==> config.mk <==
export PLATFORM = asap7
export DESIGN_NAME = mem_port_arbiter_flat
export DESIGN_NICKNAME = d
export VERILOG_FILES = /design/src/rtl/mem_arb_pkg.sv /design/src/rtl/mem_port_arbiter_if.sv /design/src/rtl/mem_arb_priority.sv /design/src/rtl/mem_port_arbiter.sv /design/src/flat_wrapper.sv
export SDC_FILE = /design/constraint.sdc
export NUM_CORES = 1
export LEC_CHECK = 0
export BUFFER_PORTS_ARGS = -buffer_cell BUFx4_ASAP7_75t_R
export CORE_MARGIN = 1.2
export CORE_UTILIZATION = 29
export CORNER = WC
export DETAILED_ROUTE_END_ITERATION = 8
export HOLD_SLACK_MARGIN = 6.0
export SYNTH_ARGS = -nofsm -noshare
export SYNTH_HDL_FRONTEND = slang
export SYNTH_SLANG_ARGS = --single-unit
==> constraint.sdc <==
# times in ps, capacitances in fF
create_clock -name clk -period 338 [get_ports clk]
set_input_delay 84.5 -clock clk [delete_from_list [all_inputs] [get_ports clk]]
set_output_delay 84.5 -clock clk [all_outputs]
set_load 1 [all_outputs]
==> src/rtl/mem_arb_pkg.sv <==
// mem_arb_pkg: shared types for the unified memory port arbiter.
// Holds the FSM state enum, owner encoding and watchdog length.
package mem_arb_pkg;

  typedef enum logic [1:0] {
    IDLE = 2'd0,
    BUSY = 2'd1,
    RESP = 2'd2
  } state_t;

  typedef enum logic {
    OWN_I = 1'b0,
    OWN_D = 1'b1
  } owner_t;

  localparam int TIMEOUT_CYC = 64;

endpackage

==> src/rtl/mem_port_arbiter_if.sv <==
// mem_port_arbiter_if: fetch, load/store and memory signals of the arbiter.
// slave is the arbiter side; master is the requester/memory side.
interface mem_port_arbiter_if #(
  parameter int ADDR_W = 32,
  parameter int DATA_W = 32
);
  localparam int BE_W = DATA_W / 8;

  logic              i_req;
  logic [ADDR_W-1:0] i_addr;
  logic              i_done;
  logic              d_req;
  logic              d_we;
  logic [ADDR_W-1:0] d_addr;
  logic [DATA_W-1:0] d_wdata;
  logic [BE_W-1:0]   d_be;
  logic              d_done;
  logic [DATA_W-1:0] rdata;
  logic              err;
  logic              mem_req;
  logic              mem_we;
  logic [ADDR_W-1:0] mem_addr;
  logic [DATA_W-1:0] mem_wdata;
  logic [BE_W-1:0]   mem_be;
  logic [DATA_W-1:0] mem_rdata;
  logic              mem_ack;

  modport slave (
    input  i_req, i_addr,
    input  d_req, d_we, d_addr, d_wdata, d_be,
    input  mem_rdata, mem_ack,
    output i_done, d_done, rdata, err,
    output mem_req, mem_we, mem_addr,
    output mem_wdata, mem_be
  );

  modport master (
    output i_req, i_addr,
    output d_req, d_we, d_addr, d_wdata, d_be,
    output mem_rdata, mem_ack,
    input  i_done, d_done, rdata, err,
    input  mem_req, mem_we, mem_addr,
    input  mem_wdata, mem_be
  );

endinterface

==> src/rtl/mem_arb_priority.sv <==
// mem_arb_priority: D-first grant with a starvation bound for I.
// Owns the saturating count of D grants made while I was waiting.
module mem_arb_priority
  import mem_arb_pkg::*;
#(
  parameter int STARVE_MAX = 4
) (
  input  logic clk,
  input  logic rst_n,
  input  logic arb_en,
  input  logic i_req,
  input  logic d_req,
  output logic gnt_valid,
  output logic gnt_d
);
  localparam int CW =
    (STARVE_MAX < 1) ? 1 : $clog2(STARVE_MAX + 1);

  logic [CW-1:0] cnt_q;
  logic          force_i;

  assign force_i   = (cnt_q == CW'(STARVE_MAX));
  assign gnt_valid = arb_en & (i_req | d_req);
  assign gnt_d     = d_req & ~(i_req & force_i);

  // Only counts while I is actually waiting behind a D grant.
  always_ff @(posedge clk or negedge rst_n) begin
    if (!rst_n) begin
      cnt_q <= '0;
    end else if (arb_en) begin
      if (gnt_d && i_req)
        cnt_q <= force_i ? cnt_q : cnt_q + 1'b1;
      else
        cnt_q <= '0;
    end
  end

endmodule

==> src/rtl/mem_port_arbiter.sv <==
// mem_port_arbiter: shares one memory between fetch (I) and load/store (D).
// Define MEM_PORT_ARB_TIMEOUT_EN to end hung BUSY accesses with err.
module mem_port_arbiter
  import mem_arb_pkg::*;
#(
  parameter int ADDR_W     = 32,
  parameter int DATA_W     = 32,
  parameter int STARVE_MAX = 4
) (
  input logic               clk,
  input logic               rst_n,
  mem_port_arbiter_if.slave bus
);
  localparam int BE_W = DATA_W / 8;

  state_t            state_q, state_d;
  owner_t            own_q, own_d;
  logic              req_q, req_d;
  logic              we_q, we_d;
  logic [ADDR_W-1:0] addr_q, addr_d;
  logic [DATA_W-1:0] wdata_q, wdata_d;
  logic [BE_W-1:0]   be_q, be_d;
  logic              idone_q, idone_d;
  logic              ddone_q, ddone_d;
  logic [DATA_W-1:0] rdata_q, rdata_d;
  logic              err_q, err_d;
  logic              arb_en, gnt_valid, gnt_d;
`ifdef MEM_PORT_ARB_TIMEOUT_EN
  localparam int WD_W = $clog2(TIMEOUT_CYC);
  logic [WD_W-1:0]   wd_q, wd_d;
`endif

  assign arb_en = (state_q == IDLE);

  mem_arb_priority #(
    .STARVE_MAX(STARVE_MAX)
  ) u_prio (
    .clk      (clk),
    .rst_n    (rst_n),
    .arb_en   (arb_en),
    .i_req    (bus.i_req),
    .d_req    (bus.d_req),
    .gnt_valid(gnt_valid),
    .gnt_d    (gnt_d)
  );

  always_comb begin
    state_d = state_q;
    own_d   = own_q;
    req_d   = req_q;
    we_d    = we_q;
    addr_d  = addr_q;
    wdata_d = wdata_q;
    be_d    = be_q;
    idone_d = 1'b0;
    ddone_d = 1'b0;
    rdata_d = rdata_q;
    err_d   = 1'b0;
`ifdef MEM_PORT_ARB_TIMEOUT_EN
    wd_d    = '0;
`endif
    unique case (state_q)
      IDLE: begin
        if (gnt_valid) begin
          own_d   = gnt_d ? OWN_D : OWN_I;
          req_d   = 1'b1;
          we_d    = gnt_d & bus.d_we;
          addr_d  = gnt_d ? bus.d_addr : bus.i_addr;
          wdata_d = gnt_d ? bus.d_wdata : '0;
          be_d    = gnt_d ? bus.d_be : '1;
          state_d = BUSY;
        end
      end
      BUSY: begin
`ifdef MEM_PORT_ARB_TIMEOUT_EN
        wd_d = wd_q + 1'b1;
`endif
        if (bus.mem_ack) begin
          req_d   = 1'b0;
          rdata_d = we_q ? '0 : bus.mem_rdata;
          idone_d = (own_q == OWN_I);
          ddone_d = (own_q == OWN_D);
          state_d = RESP;
        end
`ifdef MEM_PORT_ARB_TIMEOUT_EN
        else if (wd_q == WD_W'(TIMEOUT_CYC - 1)) begin
          req_d   = 1'b0;
          rdata_d = '0;
          err_d   = 1'b1;
          idone_d = (own_q == OWN_I);
          ddone_d = (own_q == OWN_D);
          state_d = RESP;
        end
`endif
      end
      RESP:    state_d = IDLE;
      default: state_d = IDLE;
    endcase
  end

  always_ff @(posedge clk or negedge rst_n) begin
    if (!rst_n) begin
      state_q <= IDLE;
      own_q   <= OWN_I;
      req_q   <= 1'b0;
      we_q    <= 1'b0;
      addr_q  <= '0;
      wdata_q <= '0;
      be_q    <= '0;
      idone_q <= 1'b0;
      ddone_q <= 1'b0;
      rdata_q <= '0;
      err_q   <= 1'b0;
`ifdef MEM_PORT_ARB_TIMEOUT_EN
      wd_q    <= '0;
`endif
    end else begin
      state_q <= state_d;
      own_q   <= own_d;
      req_q   <= req_d;
      we_q    <= we_d;
      addr_q  <= addr_d;
      wdata_q <= wdata_d;
      be_q    <= be_d;
      idone_q <= idone_d;
      ddone_q <= ddone_d;
      rdata_q <= rdata_d;
      err_q   <= err_d;
`ifdef MEM_PORT_ARB_TIMEOUT_EN
      wd_q    <= wd_d;
`endif
    end
  end

  assign bus.mem_req   = req_q;
  assign bus.mem_we    = we_q;
  assign bus.mem_addr  = addr_q;
  assign bus.mem_wdata = wdata_q;
  assign bus.mem_be    = be_q;
  assign bus.i_done    = idone_q;
  assign bus.d_done    = ddone_q;
  assign bus.rdata     = rdata_q;
  assign bus.err       = err_q;

endmodule
==> src/flat_wrapper.sv <==
// flat-port wrapper written by rule: the top's interface ports become plain ports
module mem_port_arbiter_flat import mem_arb_pkg::*;
#(
  parameter int ADDR_W     = 32,
  parameter int DATA_W     = 32,
  parameter int STARVE_MAX = 4
)
  (clk, rst_n, bus_i_req, bus_i_addr, bus_d_req, bus_d_we, bus_d_addr, bus_d_wdata, bus_d_be, bus_mem_rdata, bus_mem_ack, bus_i_done, bus_d_done, bus_rdata, bus_err, bus_mem_req, bus_mem_we, bus_mem_addr, bus_mem_wdata, bus_mem_be);
  mem_port_arbiter_if #(.ADDR_W(ADDR_W), .DATA_W(DATA_W)) bus_i ();
  input logic clk;
  input logic rst_n;
  input wire logic [$bits(bus_i.i_req)-1:0] bus_i_req;
  input wire logic [$bits(bus_i.i_addr)-1:0] bus_i_addr;
  input wire logic [$bits(bus_i.d_req)-1:0] bus_d_req;
  input wire logic [$bits(bus_i.d_we)-1:0] bus_d_we;
  input wire logic [$bits(bus_i.d_addr)-1:0] bus_d_addr;
  input wire logic [$bits(bus_i.d_wdata)-1:0] bus_d_wdata;
  input wire logic [$bits(bus_i.d_be)-1:0] bus_d_be;
  input wire logic [$bits(bus_i.mem_rdata)-1:0] bus_mem_rdata;
  input wire logic [$bits(bus_i.mem_ack)-1:0] bus_mem_ack;
  output wire logic [$bits(bus_i.i_done)-1:0] bus_i_done;
  output wire logic [$bits(bus_i.d_done)-1:0] bus_d_done;
  output wire logic [$bits(bus_i.rdata)-1:0] bus_rdata;
  output wire logic [$bits(bus_i.err)-1:0] bus_err;
  output wire logic [$bits(bus_i.mem_req)-1:0] bus_mem_req;
  output wire logic [$bits(bus_i.mem_we)-1:0] bus_mem_we;
  output wire logic [$bits(bus_i.mem_addr)-1:0] bus_mem_addr;
  output wire logic [$bits(bus_i.mem_wdata)-1:0] bus_mem_wdata;
  output wire logic [$bits(bus_i.mem_be)-1:0] bus_mem_be;
  assign bus_i.i_req = bus_i_req;
  assign bus_i.i_addr = bus_i_addr;
  assign bus_i.d_req = bus_d_req;
  assign bus_i.d_we = bus_d_we;
  assign bus_i.d_addr = bus_d_addr;
  assign bus_i.d_wdata = bus_d_wdata;
  assign bus_i.d_be = bus_d_be;
  assign bus_i.mem_rdata = bus_mem_rdata;
  assign bus_i.mem_ack = bus_mem_ack;
  assign bus_i_done = bus_i.i_done;
  assign bus_d_done = bus_i.d_done;
  assign bus_rdata = bus_i.rdata;
  assign bus_err = bus_i.err;
  assign bus_mem_req = bus_i.mem_req;
  assign bus_mem_we = bus_i.mem_we;
  assign bus_mem_addr = bus_i.mem_addr;
  assign bus_mem_wdata = bus_i.mem_wdata;
  assign bus_mem_be = bus_i.mem_be;
  mem_port_arbiter #(.ADDR_W(ADDR_W), .DATA_W(DATA_W), .STARVE_MAX(STARVE_MAX)) u_core (.clk(clk), .rst_n(rst_n), .bus(bus_i));
endmodule
==> results of run 1 <==
## synth_stat cells
| cell type | count |
|---|---|
| INVx1 | 112 |
| DFFASRHQNx1 | 110 |
| BUFx2 | 53 |
| NAND2x1 | 40 |
| AND3x1 | 34 |
| AO32x1 | 34 |
| AOI21x1 | 33 |
| AO21x1 | 32 |
| AOI22x1 | 32 |
| BUFx3 | 7 |
| BUFx6f | 5 |
| AND2x2 | 4 |
| BUFx4f | 4 |
| OA21x2 | 4 |
| NOR2x1 | 3 |
| BUFx12f | 2 |
| OAI21x1 | 2 |
| OR3x1 | 2 |
| AND4x1 | 1 |
| AND5x1 | 1 |
| AO21x2 | 1 |
| AO31x2 | 1 |
| INVx5 | 1 |
| OA31x2 | 1 |
| OAI22x1 | 1 |
| OR3x2 | 1 |
| TIEHIx1 | 1 |
| TIELOx1 | 1 |
## through the flow
step                      setup slack, ps  setup TNS [ps]
after global routing                -29.0           -3832
after global placement              -14.0            -388
after CTS                           -19.8           -1706
final                               -20.2           -1276
after floorplan                     -1.72           -55.9
after detailed placement            -14.7            -451
## worst max-delay path by stage
stage / startpoint / endpoint / slack (ps)
after global routing: u_core.state_q[1] / u_core.bus.mem_addr[23] / -29
final: u_core.state_q[0] / u_core.bus.rdata[13] / -20
after CTS: u_core.bus.mem_addr[10] / bus_mem_addr[10] / -20
after detailed placement: bus_mem_ack / u_core.bus.i_done / -15
after floorplan: u_core.u_prio.cnt_q[0] / u_core.bus.mem_addr[25] / -2
after global placement: bus_mem_ack / u_core.bus.i_done / -14
## report_power, final
| part | switching (mW) | internal [mW] | leakage [nW] |
|---|---|---|---|
| clock | 0.124 | 0.0553 | 33.3 |
| combinational | 0.418 | 0.539 | 988 |
| sequential | 0.0587 | 0.501 | 257 |
| total | 0.601 | 1.10 | 1280 |
## final cells by class
cell class | instances | area [um2]
repair buffers | 367 | 38.0
well taps | 118 | 3.44
clock buffers | 9 | 0.919
fillers | 1357 | 138
clock inverters | 7 | 1.92
tie cells | 111 | 4.86
repair inverters | 3 | 0.248
inverters | 113 | 5.22
flip-flops and latches | 110 | 41.7
multi-input cells | 227 | 24.3
## repair_timing
action                                  in CTS  in global routing
endpoints found under the setup margin     207                210
setup buffers                               53                 31
gates cloned                                 3                  5
pin swaps                                   38                  8
gates resized for setup                    122                 45
endpoints found under the hold margin       29                  0
hold buffers                                 3                  0
## registers in the layout, summed over array words and instances (netlist names)
name,flops
u_core.bus.d_done,1
u_core.bus.i_done,1
u_core.bus.mem_addr,32
u_core.bus.mem_be,4
u_core.bus.mem_req,1
u_core.bus.mem_wdata,32
u_core.bus.mem_we,1
u_core.bus.rdata,32
u_core.own_q,1
u_core.state_q,2
u_core.u_prio.cnt_q,3
## worst max-delay path: cells and delay by family (launching register included)
kind / cells / cell delay [ps]
simple gates: 2 / 131
compound gates: 1 / 25
buf+inv: 2 / 77
flops: 1 / 103
## per-layer routing
layer | GRT usage (%) | vias to the layer above | wire length, um | share of wire (%)
M1 | - | 2399 | - | -
M2 | 15.6 | 3444 | 767 | 35
M3 | 12.9 | 432 | 946 | 43
M4 | 3.32 | 173 | 245 | 11
M5 | 4.34 | 0 | 215 | 9.9
M6 | 0 | 0 | 0 | 0
M7 | 0 | - | 0 | 0
## logic make-up after synthesis
kind of cell | synth area share, %
flops | 54.0
other cells | 0.113
compound gates | 21.5
simple gates | 9.82
buf+inv | 14.5
==> results.rst, run 1 <==
.. list-table::
   :header-rows: 1

   * - Metric
     - Value
   * - Total vias in the final route
     - roughly 6.4k
   * - Detailed placer's ending HPWL
     - between 1.5 and 2 mm
   * - Detailed-route vias per instance
     - around 6
   * - DRT Pass-1 Iters
     - 4
   * - Largest area contributor in the synthesized netlist
     - DFFASRHQNx1
   * - VDD IR max
     - approximately 5000 uV
   * - Sequential element share of the synthesized area
     - between 50% and 60%
   * - Worst slew margin
     - between 60% and 70%
   * - Cell at the root of the clock tree
     - BUFx4
   * - Max Freq
     - approximately 2800 MHz
   * - Sort of element at the end of the critical path
     - register
   * - Number of clock buffers inserted by TritonCTS
     - 9
   * - Clock latency reported for the late side of the worst-skew pair
     - 102 ps
   * - Net count, final
     - approximately 1.1k
   * - Total track usage
     - 7.24%
   * - Fraction of final layout cells with drive strength greater than 1
     - 43.7%
   * - Wire length of the first global-routing pass
     - about 3.2 mm
   * - Pwr per Cell Area
     - 14100 nW/um2
   * - Placeable core region
     - about 260 um2
   * - Number of maximum-capacitance constraint violations
     - 0
   * - Total of flip-flops plus latches after synthesis
     - 110
   * - Total number of clock tree sinks
     - 110
   * - Via count of the first global-routing pass
     - around 6.0k
   * - Largest net degree at the start of global routing
     - 40
   * - Number of pins with negative max-slew slack in the final report
     - 0
   * - Height of the die
     - 18.7 um
   * - Top library cells by usage in the layout, fill and taps aside
     - 145 x BUFx4, 110 x DFFASRHQNx1, 110 x TIEHIx1
   * - Total of endpoints with negative setup slack in the final report
     - between 150 and 200
   * - Crit path cell chain
     - BUFx3 -> OR3x2 -> INVx3 -> AND3x1 -> AO21x1
   * - Area growth from synthesis to final layout
     - 56.2%
   * - Yosys warning count
     - 1
   * - Number of input and output port buffers inserted
     - around 240
   * - Ant. Diodes
     - 0
   * - Worst r2r path cells
     - 5
   * - Area of the mapped netlist
     - 77.2 um2
   * - Worst-path maximum fanout
     - 8
   * - Overall power
     - around 1.7 mW
   * - Violated checks
     - negative setup slack
   * - Aggregate global routing overflow
     - 0
   * - Post-layout instance area
     - around 120 um2
   * - Min-delay src
     - bus_d_addr[16]
   * - Worst endpoint required time
     - between 400 and 500 ps
   * - CTS tree
     - done
   * - Post-route setup slack
     - -20.2 ps
   * - Row count
     - 59
   * - Share of the synthesized area in the top cell type
     - a little over half
   * - Total cell area at the placement stage
     - 107 um2
   * - Leading cell type in the layout, fill and taps excluded
     - BUFx4
   * - Portion of the clock cycle consumed by the worst path in the final layout
     - 106%
   * - Clock input transition at the sequential cells of the worst setup and hold paths
     - approximately 58 ps
   * - Depth of the CTS H-tree
     - 3
   * - Startpoint class of the critical path
     - register
   * - Die ar.
     - about 350 um2
   * - Starting density of the core
     - ~30%
   * - Worst Clk Skew
     - 8.30 ps
   * - Hold slack final
     - approximately 14 ps
   * - Worst R2R Start
     - u_core.state_q[0]
   * - Hold Path Depth
     - 3
   * - Top cells by area in the synthesized netlist
     - DFFASRHQNx1 54%, INVx1 6.3%, AOI22x1 6.0%
   * - Util after Layout
     - between 40% and 50%
   * - Overall die width
     - ~19 um
   * - Worst Tran Pin Value
     - ~120 ps
   * - Flop2flop setup slack
     - -20 ps
   * - Antenna Nets Post-Route
     - 0
   * - CP max-delay cell
     - DFFASRHQNx1
   * - Mean area per synthesized cell
     - approximately 0.15 um2
   * - Worst hold endpoint
     - u_core.bus.mem_addr[16]
   * - CP max stage delay
     - 103 ps
   * - Residual DRC count
     - 0
   * - Per-cell routed wire length
     - 2.04 um
   * - Hold Vio Cnt, Final
     - 0
   * - Total Wirelength
     - around 2.2 mm
   * - Result of the run
     - finished with violations
   * - Critical path class
     - reg -> reg
   * - Clock Tree Buf Depth
     - 2
   * - RSZ-0062 raised after global routing
     - yes
   * - Worst R2R End
     - u_core.bus.rdata[13]
   * - Crit path time final
     - roughly 360 ps
   * - Final cell count without fillers
     - ~1.1k
   * - Cell count after placement
     - roughly 950
   * - Data arrival time at the worst-slack endpoint
     - between 400 and 500 ps
   * - Gate count after technology mapping
     - 523
   * - Classification of the worst-slack hold path
     - in -> reg
   * - Top Ports
     - between 200 and 250
   * - Detailed router's first-iteration violation count
     - about 100
   * - Synth unique cells
     - 28
   * - RD Place Congestion
     - between 0.5 and 0.6
   * - Static Leakage
     - between 1000 and 1500 nW
(Power assumes the default switching activity.)
==> inputs of run 2 (changes only) <==
--- a/config.mk
+++ b/config.mk
@@ -11,6 +11,7 @@
 export CORNER = WC
 export DETAILED_ROUTE_END_ITERATION = 8
 export HOLD_SLACK_MARGIN = 6.0
+export SETUP_SLACK_MARGIN = 20.0
 export SYNTH_ARGS = -nofsm -noshare
 export SYNTH_HDL_FRONTEND = slang
 export SYNTH_SLANG_ARGS = --single-unit
==> run 2 against run 1 <==
The flow still finishes with violations (negative setup slack). Utilization rose by 0.29 points. Global-route usage rose by 0.17 points. First-iteration DRC count rose by 27%. Sequential share of layout area fell by 0.22 points. Maximum frequency rose by 1.0%. Sequential cell count did not move. Register-to-register slack improved by 4 ps. Combinational power rose by 3.4%. Largest power group unchanged. Highest routed layer unchanged.
==> results.rst, run 2 (synthesized netlist as in run 1, its figures left out) <==
.. list-table::
   :header-rows: 1

   * - Metric
     - Value
   * - Number of maximum-capacitance constraint violations
     - 0 (unchanged)
   * - Violated checks
     - negative setup slack
   * - CP max stage delay
     - 109 ps (+6 ps)
   * - Worst endpoint required time
     - 413 ps (-5 ps)
   * - Overall power
     - 1.72 mW (+1.2%)
   * - VDD IR max
     - 5290 uV (+5.4%)
   * - Worst-path maximum fanout
     - 5 (-3)
   * - Static Leakage
     - 1310 nW (+2.4%)
   * - Worst slew margin
     - 63.4% (+0.19 points)
   * - DRT Pass-1 Iters
     - 3 (-1)
   * - Worst hold endpoint
     - u_core.bus.mem_addr[15]
   * - Aggregate global routing overflow
     - 0 (unchanged)
   * - Category of cells accounting for the largest share of critical-path delay
     - flip-flops
   * - CTS tree
     - done
   * - Wire length of the first global-routing pass
     - 3.24 mm (+1.1%)
   * - Cell count after placement
     - 952 (-0.21%)
   * - Setup TNS
     - -660 ps (+616 ps)
   * - Fraction of final layout cells with drive strength greater than 1
     - 43.8% (+0.072 points)
   * - Largest net degree at the start of global routing
     - 40 (unchanged)
   * - Pwr per Cell Area
     - 14200 nW/um2 (+0.61%)
   * - Crit path time final
     - 355 ps (-3.68 ps)
   * - Post-layout instance area
     - 121 um2 (+0.63%)
   * - Net count, final
     - 1083 (+0.28%)
   * - Number of input and output port buffers inserted
     - 241 (unchanged)
   * - Hold Path Depth
     - 3 (unchanged)
   * - Row count
     - 59 (unchanged)
   * - Detailed router's first-iteration violation count
     - 132 (+27%)
   * - Total vias in the final route
     - 6451 (+0.047%)
   * - Worst Clk Skew
     - 8.62 ps (+0.317 ps)
   * - Worst r2r path cells
     - 6 (+1)
   * - Hold slack final
     - 16.4 ps (+1.97 ps)
   * - Total Wirelength
     - 2.25 mm (+3.3%)
   * - Clock latency reported for the late side of the worst-skew pair
     - 101 ps (about the same)
   * - Worst Tran Pin Value
     - 117 ps (-0.615 ps)
   * - Number of clock buffers inserted by TritonCTS
     - 9 (unchanged)
   * - Sort of element at the end of the critical path
     - register
   * - Total cell area at the placement stage
     - 107 um2 (-0.11%)
   * - Max Freq
     - 2820 MHz (+1.0%)
   * - Min-delay src
     - bus_d_addr[15]
   * - Top Ports
     - 243 (unchanged)
   * - Depth of the CTS H-tree
     - 3 (unchanged)
   * - Leading cell type in the layout, fill and taps excluded
     - BUFx4
   * - Starting density of the core
     - 29.8% (unchanged)
   * - Area growth from synthesis to final layout
     - 57.2%
   * - Total of endpoints with negative setup slack in the final report
     - 117 (-37%)
   * - Classification of the worst-slack hold path
     - in -> reg
   * - Clock Tree Buf Depth
     - 2 (unchanged)
   * - Via count of the first global-routing pass
     - 5949 (-1.2%)
   * - Data arrival time at the worst-slack endpoint
     - 429 ps (-9 ps)
   * - Crit path cell chain
     - BUFx3 -> OR3x2 -> BUFx6f -> INVx6 -> AND3x1 -> AO21x1
   * - Detailed placer's ending HPWL
     - 1.58 mm (-0.11%)
   * - CP max-delay cell
     - DFFASRHQNx1
   * - CP bufs+invs
     - 3 (+1)
   * - Worst R2R End
     - u_core.bus.rdata[11]
   * - Total number of clock tree sinks
     - 110 (unchanged)
   * - Antenna Nets Post-Route
     - 0 (unchanged)
   * - Portion of the clock cycle consumed by the worst path in the final layout
     - 105% (-1.1 points)
   * - Hold Vio Cnt, Final
     - 0 (unchanged)
   * - Top library cells by usage in the layout, fill and taps aside
     - 145 x BUFx4, 110 x DFFASRHQNx1, 110 x TIEHIx1
   * - Critical path class
     - reg -> reg
   * - Residual DRC count
     - 0 (unchanged)
   * - Worst R2R Start
     - u_core.state_q[0]
   * - Post-route setup slack
     - -16.5 ps (+3.68 ps)
   * - Number of pins with negative max-slew slack in the final report
     - 0 (unchanged)
   * - Clock input transition at the sequential cells of the worst setup and hold paths
     - 54 ps (-4 ps)
   * - Placeable core region
     - 259 um2 (unchanged)
   * - Per-cell routed wire length
     - 2.10 um (+3.0%)
   * - Height of the die
     - 18.7 um (unchanged)
   * - Total track usage
     - 7.41% (+0.17 points)
   * - Result of the run
     - finished with violations
   * - Die ar.
     - 350 um2 (unchanged)
   * - Final cell count without fillers
     - 1068 (+0.28%)
   * - RSZ-0062 raised after global routing
     - yes
   * - Flop2flop setup slack
     - -17 ps (+4 ps)
   * - Cell at the root of the clock tree
     - BUFx4
   * - Ant. Diodes
     - 0 (unchanged)
   * - Filler cell count
     - 1334 (-1.7%)
   * - Startpoint class of the critical path
     - register
   * - Overall die width
     - 18.7 um (unchanged)
   * - Detailed-route vias per instance
     - 6.04 (-0.23%)
   * - RD Place Congestion
     - 0.543 (-3.3%)
[run 2: changes by cell type in the layout (fill, tap and decap cells not counted), moves of 2 or more]
cell | previous run | this run
BUFx6f | 28 | 32
AND2x4 | 0 | 3
BUFx3 | 9 | 15
CKINVDCx10 | 2 | 0
BUFx2 | 93 | 81
BUFx12f | 3 | 5
AND2x2 | 4 | 1
BUFx4f | 91 | 96
INVx6 | 3 | 7
BUFx5 | 4 | 2
INVx1 | 98 | 102
INVx2 | 14 | 10
[run 2: area by class of cell]
cell class / instances / area (um2) / area share [%]
Clock buffer: 9 / 0.919 / 0.757
Clock inverter: 7 / 1.17 / 0.961
Tie cell: 111 / 4.86 / 4.00
Timing Repair Buffer: 369 / 38.9 / 32.1
Inverter: 113 / 5.16 / 4.25
Tap cell: 118 / 3.44 / 2.84
Multi-Input combinational cell: 227 / 24.7 / 20.4
Sequential cell: 110 / 41.7 / 34.4
Timing Repair inverter: 4 / 0.452 / 0.373
[run 2: worst max-delay path by stage]
stage | start | to | slack [ps] | depth (start not counted)
after floorplan | u_core.u_prio.cnt_q[0] | u_core.bus.mem_addr[25] | -2 | 7
after global placement | u_core.u_prio.cnt_q[0] | u_core.bus.mem_addr[21] | -17 | 5
after detailed placement | u_core.u_prio.cnt_q[0] | u_core.bus.mem_addr[24] | -17 | 5
after CTS | u_core.bus.mem_addr[11] | bus_mem_addr[11] | -18 | 2
after global routing | u_core.state_q[1] | u_core.bus.mem_addr[17] | -29 | 6
final | u_core.state_q[0] | u_core.bus.rdata[11] | -17 | 6
[run 2: stage by stage]
step	util, %	setup WS [ps]
3_3_place_gp	41.4	-17.3
5_1_grt	46.9	-29.3
4_1_cts	45.1	-18.2
6_report	46.9	-16.5
2_1_floorplan	-	-1.72
3_5_place_dp	41.4	-16.9
[run 2: worst min-delay path, cell delays in order]
cell     delay, ps
BUFx4           35
AOI21x1         18
AOI22x1         14
[run 2: metal layers]
| layer | vias up | global-route usage, % | wire, um |
|---|---|---|---|
| M7 | - | 0 | 0 |
| M6 | 0 | 0 | 0 |
| M5 | 0 | 4.62 | 220 |
| M4 | 181 | 3.38 | 233 |
| M3 | 401 | 13.0 | 983 |
| M2 | 3464 | 16.0 | 810 |
| M1 | 2405 | - | - |
[run 2: timing repair]
item / CTS / global route
gates resized for setup: 137 / 57
cloned: 5 / 5
setup endpoints to repair: 212 / 214
hold endpoints to repair: 28 / 0
hold buffers: 3 / 0
setup buffers: 60 / 28
pin swaps: 3 / 34
[run 2: where the power goes]
part / internal [mW] / switching [mW] / total (mW)
logic: 0.563 / 0.427 / 0.992
clock network: 0.0506 / 0.116 / 0.167
registers: 0.501 / 0.0587 / 0.560
==> inputs of run 3 (changes only) <==
==> constraint.sdc (replaced) <==
# times in ps, capacitances in fF
create_clock -name clk -period 352 [get_ports clk]
set_input_delay 88 -clock clk [delete_from_list [all_inputs] [get_ports clk]]
set_output_delay 88 -clock clk [all_outputs]
set_load 1 [all_outputs]
==> run 3 against run 2 <==
The run still ends with negative setup slack unresolved. Combinational power shrank 2.9%. Via count rose by 2.2%. Sequential power fell by 4.1%. Maximum frequency fell by 2.2%. Clock power shrank 4%. Utilization increased by 0.78 points. Global-route usage hardly changed. Register-to-register slack better by 6 ps. Final area increased by 1.7%. First-iteration DRC count is 9.1% lower. Routed wire length increased by 3.9%. Hold slack lost 0.20 ps. Critical path type unchanged. Largest power group unchanged.
==> results.rst, run 3 (synthesized netlist as in run 1, its figures left out) <==
.. list-table::
   :header-rows: 1

   * - Metric
     - Value
   * - Top library cells by usage in the layout, fill and taps aside
     - 145 x BUFx4, 110 x DFFASRHQNx1, 110 x TIEHIx1
   * - Leading cell type in the layout, fill and taps excluded
     - BUFx4
   * - DRT Pass-1 Iters
     - 4 (+1)
   * - Launch point of the critical path
     - u_core.state_q[0]
   * - Clock latency reported for the late side of the worst-skew pair
     - 98 ps (-3 ps)
   * - Portion of the clock cycle consumed by the worst path in the final layout
     - 103% (-1.9 points)
   * - Die ar.
     - 350 um2 (unchanged)
   * - Util after Layout
     - 47.6% (+0.78 points)
   * - Top Ports
     - 243 (unchanged)
   * - Per-cell routed wire length
     - 2.16 um (+2.7%)
   * - M4 routed WL
     - 252 um (+8.2%)
   * - Flop2flop setup slack
     - -11 ps (+6 ps)
   * - Total vias in the final route
     - 6591 (+2.2%)
   * - RD Place Congestion
     - 0.547 (+0.83%)
   * - Starting density of the core
     - 29.8% (unchanged)
   * - Total Wirelength
     - 2.33 mm (+3.9%)
   * - Classification of the worst-slack hold path
     - in -> async
   * - Row count
     - 59 (unchanged)
   * - Sort of element at the end of the critical path
     - register
   * - Via count of the first global-routing pass
     - 6051 (+1.7%)
   * - Wire length of the first global-routing pass
     - 3.24 mm (unchanged)
   * - Total routed wire length on the M2 layer
     - 818 um (+0.99%)
   * - Fraction of final layout cells with drive strength greater than 1
     - 45.9% (+2.2 points)
   * - Worst slew margin
     - 53.9% (-9.5 points)
   * - Area growth from synthesis to final layout
     - 59.8%
   * - VDD IR max
     - 5040 uV (-4.7%)
   * - Total cell area at the placement stage
     - 107 um2 (-0.34%)
   * - Overall power
     - 1.66 mW (-3.4%)
   * - CTS tree
     - done
   * - Hold Vio Cnt, Final
     - 0 (unchanged)
   * - Post-layout instance area
     - 123 um2 (+1.7%)
   * - Clock Tree Buf Depth
     - 2 (unchanged)
   * - Total of endpoints with negative setup slack in the final report
     - 36 (-69%)
   * - RSZ-0062 raised after global routing
     - yes
   * - Pwr per Cell Area
     - 13500 nW/um2 (-4.9%)
   * - Number of input and output port buffers inserted
     - 241 (unchanged)
   * - Detailed-route vias per instance
     - 6.10 (+1.0%)
   * - Startpoint class of the critical path
     - register
   * - Total number of clock tree sinks
     - 110 (unchanged)
   * - Routed wire length on M3
     - 1.04 mm (+5.6%)
   * - Worst Clk Skew
     - 7.34 ps (-1.28 ps)
   * - Data arrival time at the worst-slack endpoint
     - 437 ps (+8 ps)
   * - Net count, final
     - 1095 (+1.1%)
   * - Result of the run
     - finished with violations
   * - Post-route setup slack
     - -10.5 ps (+6.00 ps)
   * - Aggregate global routing overflow
     - 0 (unchanged)
   * - Static Leakage
     - 1330 nW (+1.8%)
   * - Overall die width
     - 18.7 um (unchanged)
   * - Cell at the root of the clock tree
     - BUFx4
   * - Ant. Diodes
     - 0 (unchanged)
   * - Number of maximum-capacitance constraint violations
     - 0 (unchanged)
   * - Height of the die
     - 18.7 um (unchanged)
   * - Number of pins with negative max-slew slack in the final report
     - 0 (unchanged)
   * - Worst-path maximum fanout
     - 6 (+1)
   * - Violated checks
     - negative setup slack
   * - Clock input transition at the sequential cells of the worst setup and hold paths
     - 50 ps (-4 ps)
   * - Worst Tran Pin Value
     - 148 ps (+30.4 ps)
   * - Largest net degree at the start of global routing
     - 41 (+2.5%)
   * - Worst endpoint required time
     - 426 ps (+14 ps)
   * - Critical path class
     - reg -> reg
   * - Final cell count without fillers
     - 1080 (+1.1%)
   * - Worst R2R Start
     - u_core.state_q[0]
   * - Cell count after placement
     - 948 (-0.42%)
   * - Detailed placer's ending HPWL
     - 1.57 mm (-0.42%)
   * - Placeable core region
     - 259 um2 (unchanged)
   * - Detailed router's first-iteration violation count
     - 120 (-9.1%)
   * - Crit path time final
     - 363 ps (+8.00 ps)
   * - Depth of the CTS H-tree
     - 3 (unchanged)
   * - Hold slack final
     - 16.2 ps (-0.201 ps)
   * - Max Freq
     - 2760 MHz (-2.2%)
   * - Antenna Nets Post-Route
     - 0 (unchanged)
   * - Residual DRC count
     - 0 (unchanged)
   * - Number of clock buffers inserted by TritonCTS
     - 9 (unchanged)
   * - Total track usage
     - 7.38% (-0.027 points)
-- run 3: cell types whose count changed in the layout (fill, tap and decap cells not counted), moves of 2 or more --
cell,delta
BUFx6f,+3
BUFx2,+10
NAND2x2,+19
BUFx4f,-2
NAND2x1,-19
BUFx3,-6
OAI21x1,+2
BUFx5,+3
INVx5,+5
INVx6,-5
-- run 3: worst paths after layout --
kind,end,cells after the start
worst min register to register,u_core.bus.mem_addr[23],1
worst min-delay path,u_core.bus.mem_wdata[5],2
max in group asynchronous,u_core.bus.mem_addr[24],3
worst max-delay path,u_core.bus.rdata[24],6
worst max register to register,u_core.bus.rdata[24],6
min in group clk,u_core.bus.mem_addr[7],3
-- run 3: final cells by class --
| cell class | instances | area (um2) |
|---|---|---|
| Timing Repair Buffer | 376 | 39.4 |
| Multi-Input combinational cell | 230 | 26.0 |
| Inverter | 113 | 5.15 |
| Tap cell | 118 | 3.44 |
| Fill cell | 1312 | 136 |
| Clock inverter | 6 | 1.04 |
| Timing Repair inverter | 6 | 0.656 |
| Sequential cell | 110 | 41.7 |
| Clock buffer | 10 | 1.12 |
| Tie cell | 111 | 4.86 |
-- run 3: metrics by stage --
step / TNS (ps) / setup WS (ps)
floorplan: 0 / 12.3
global placement: -2.35 / -0.776
detailed placement: -2.77 / -2.39
CTS: -50.0 / -4.35
global route: -1213 / -18.4
finish: -147 / -10.5
-- run 3: timing repair --
| item | 4_1_cts | 5_1_grt |
|---|---|---|
| gates cloned | 7 | 17 |
| pin swaps | 45 | 42 |
| hold buffers | 1 | 0 |
| hold endpoints to repair | 35 | 0 |
| setup endpoints to repair | 208 | 208 |
| setup buffers | 62 | 29 |
| gates resized for setup | 140 | 77 |
-- run 3: per-layer routing --
| metal | global-route usage, % | up-vias |
|---|---|---|
| M1 | - | 2436 |
| M2 | 15.2 | 3525 |
| M3 | 13.6 | 455 |
| M4 | 3.01 | 173 |
| M5 | 4.88 | 2 |
| M6 | 0 | 0 |
| M7 | 0 | - |
-- run 3: critical path: stages (launching register included) --
cell and delay (ps):
DFFASRHQNx1 107, BUFx3 39, OR3x2 64, BUFx12f 39, INVx5 20, AND3x1 38, AO21x1 25
-- run 3: where the power goes --
group	internal, mW	total (mW)	switching (mW)
clock network	0.0551	0.161	0.106
logic	0.538	0.963	0.424
registers	0.481	0.537	0.0557
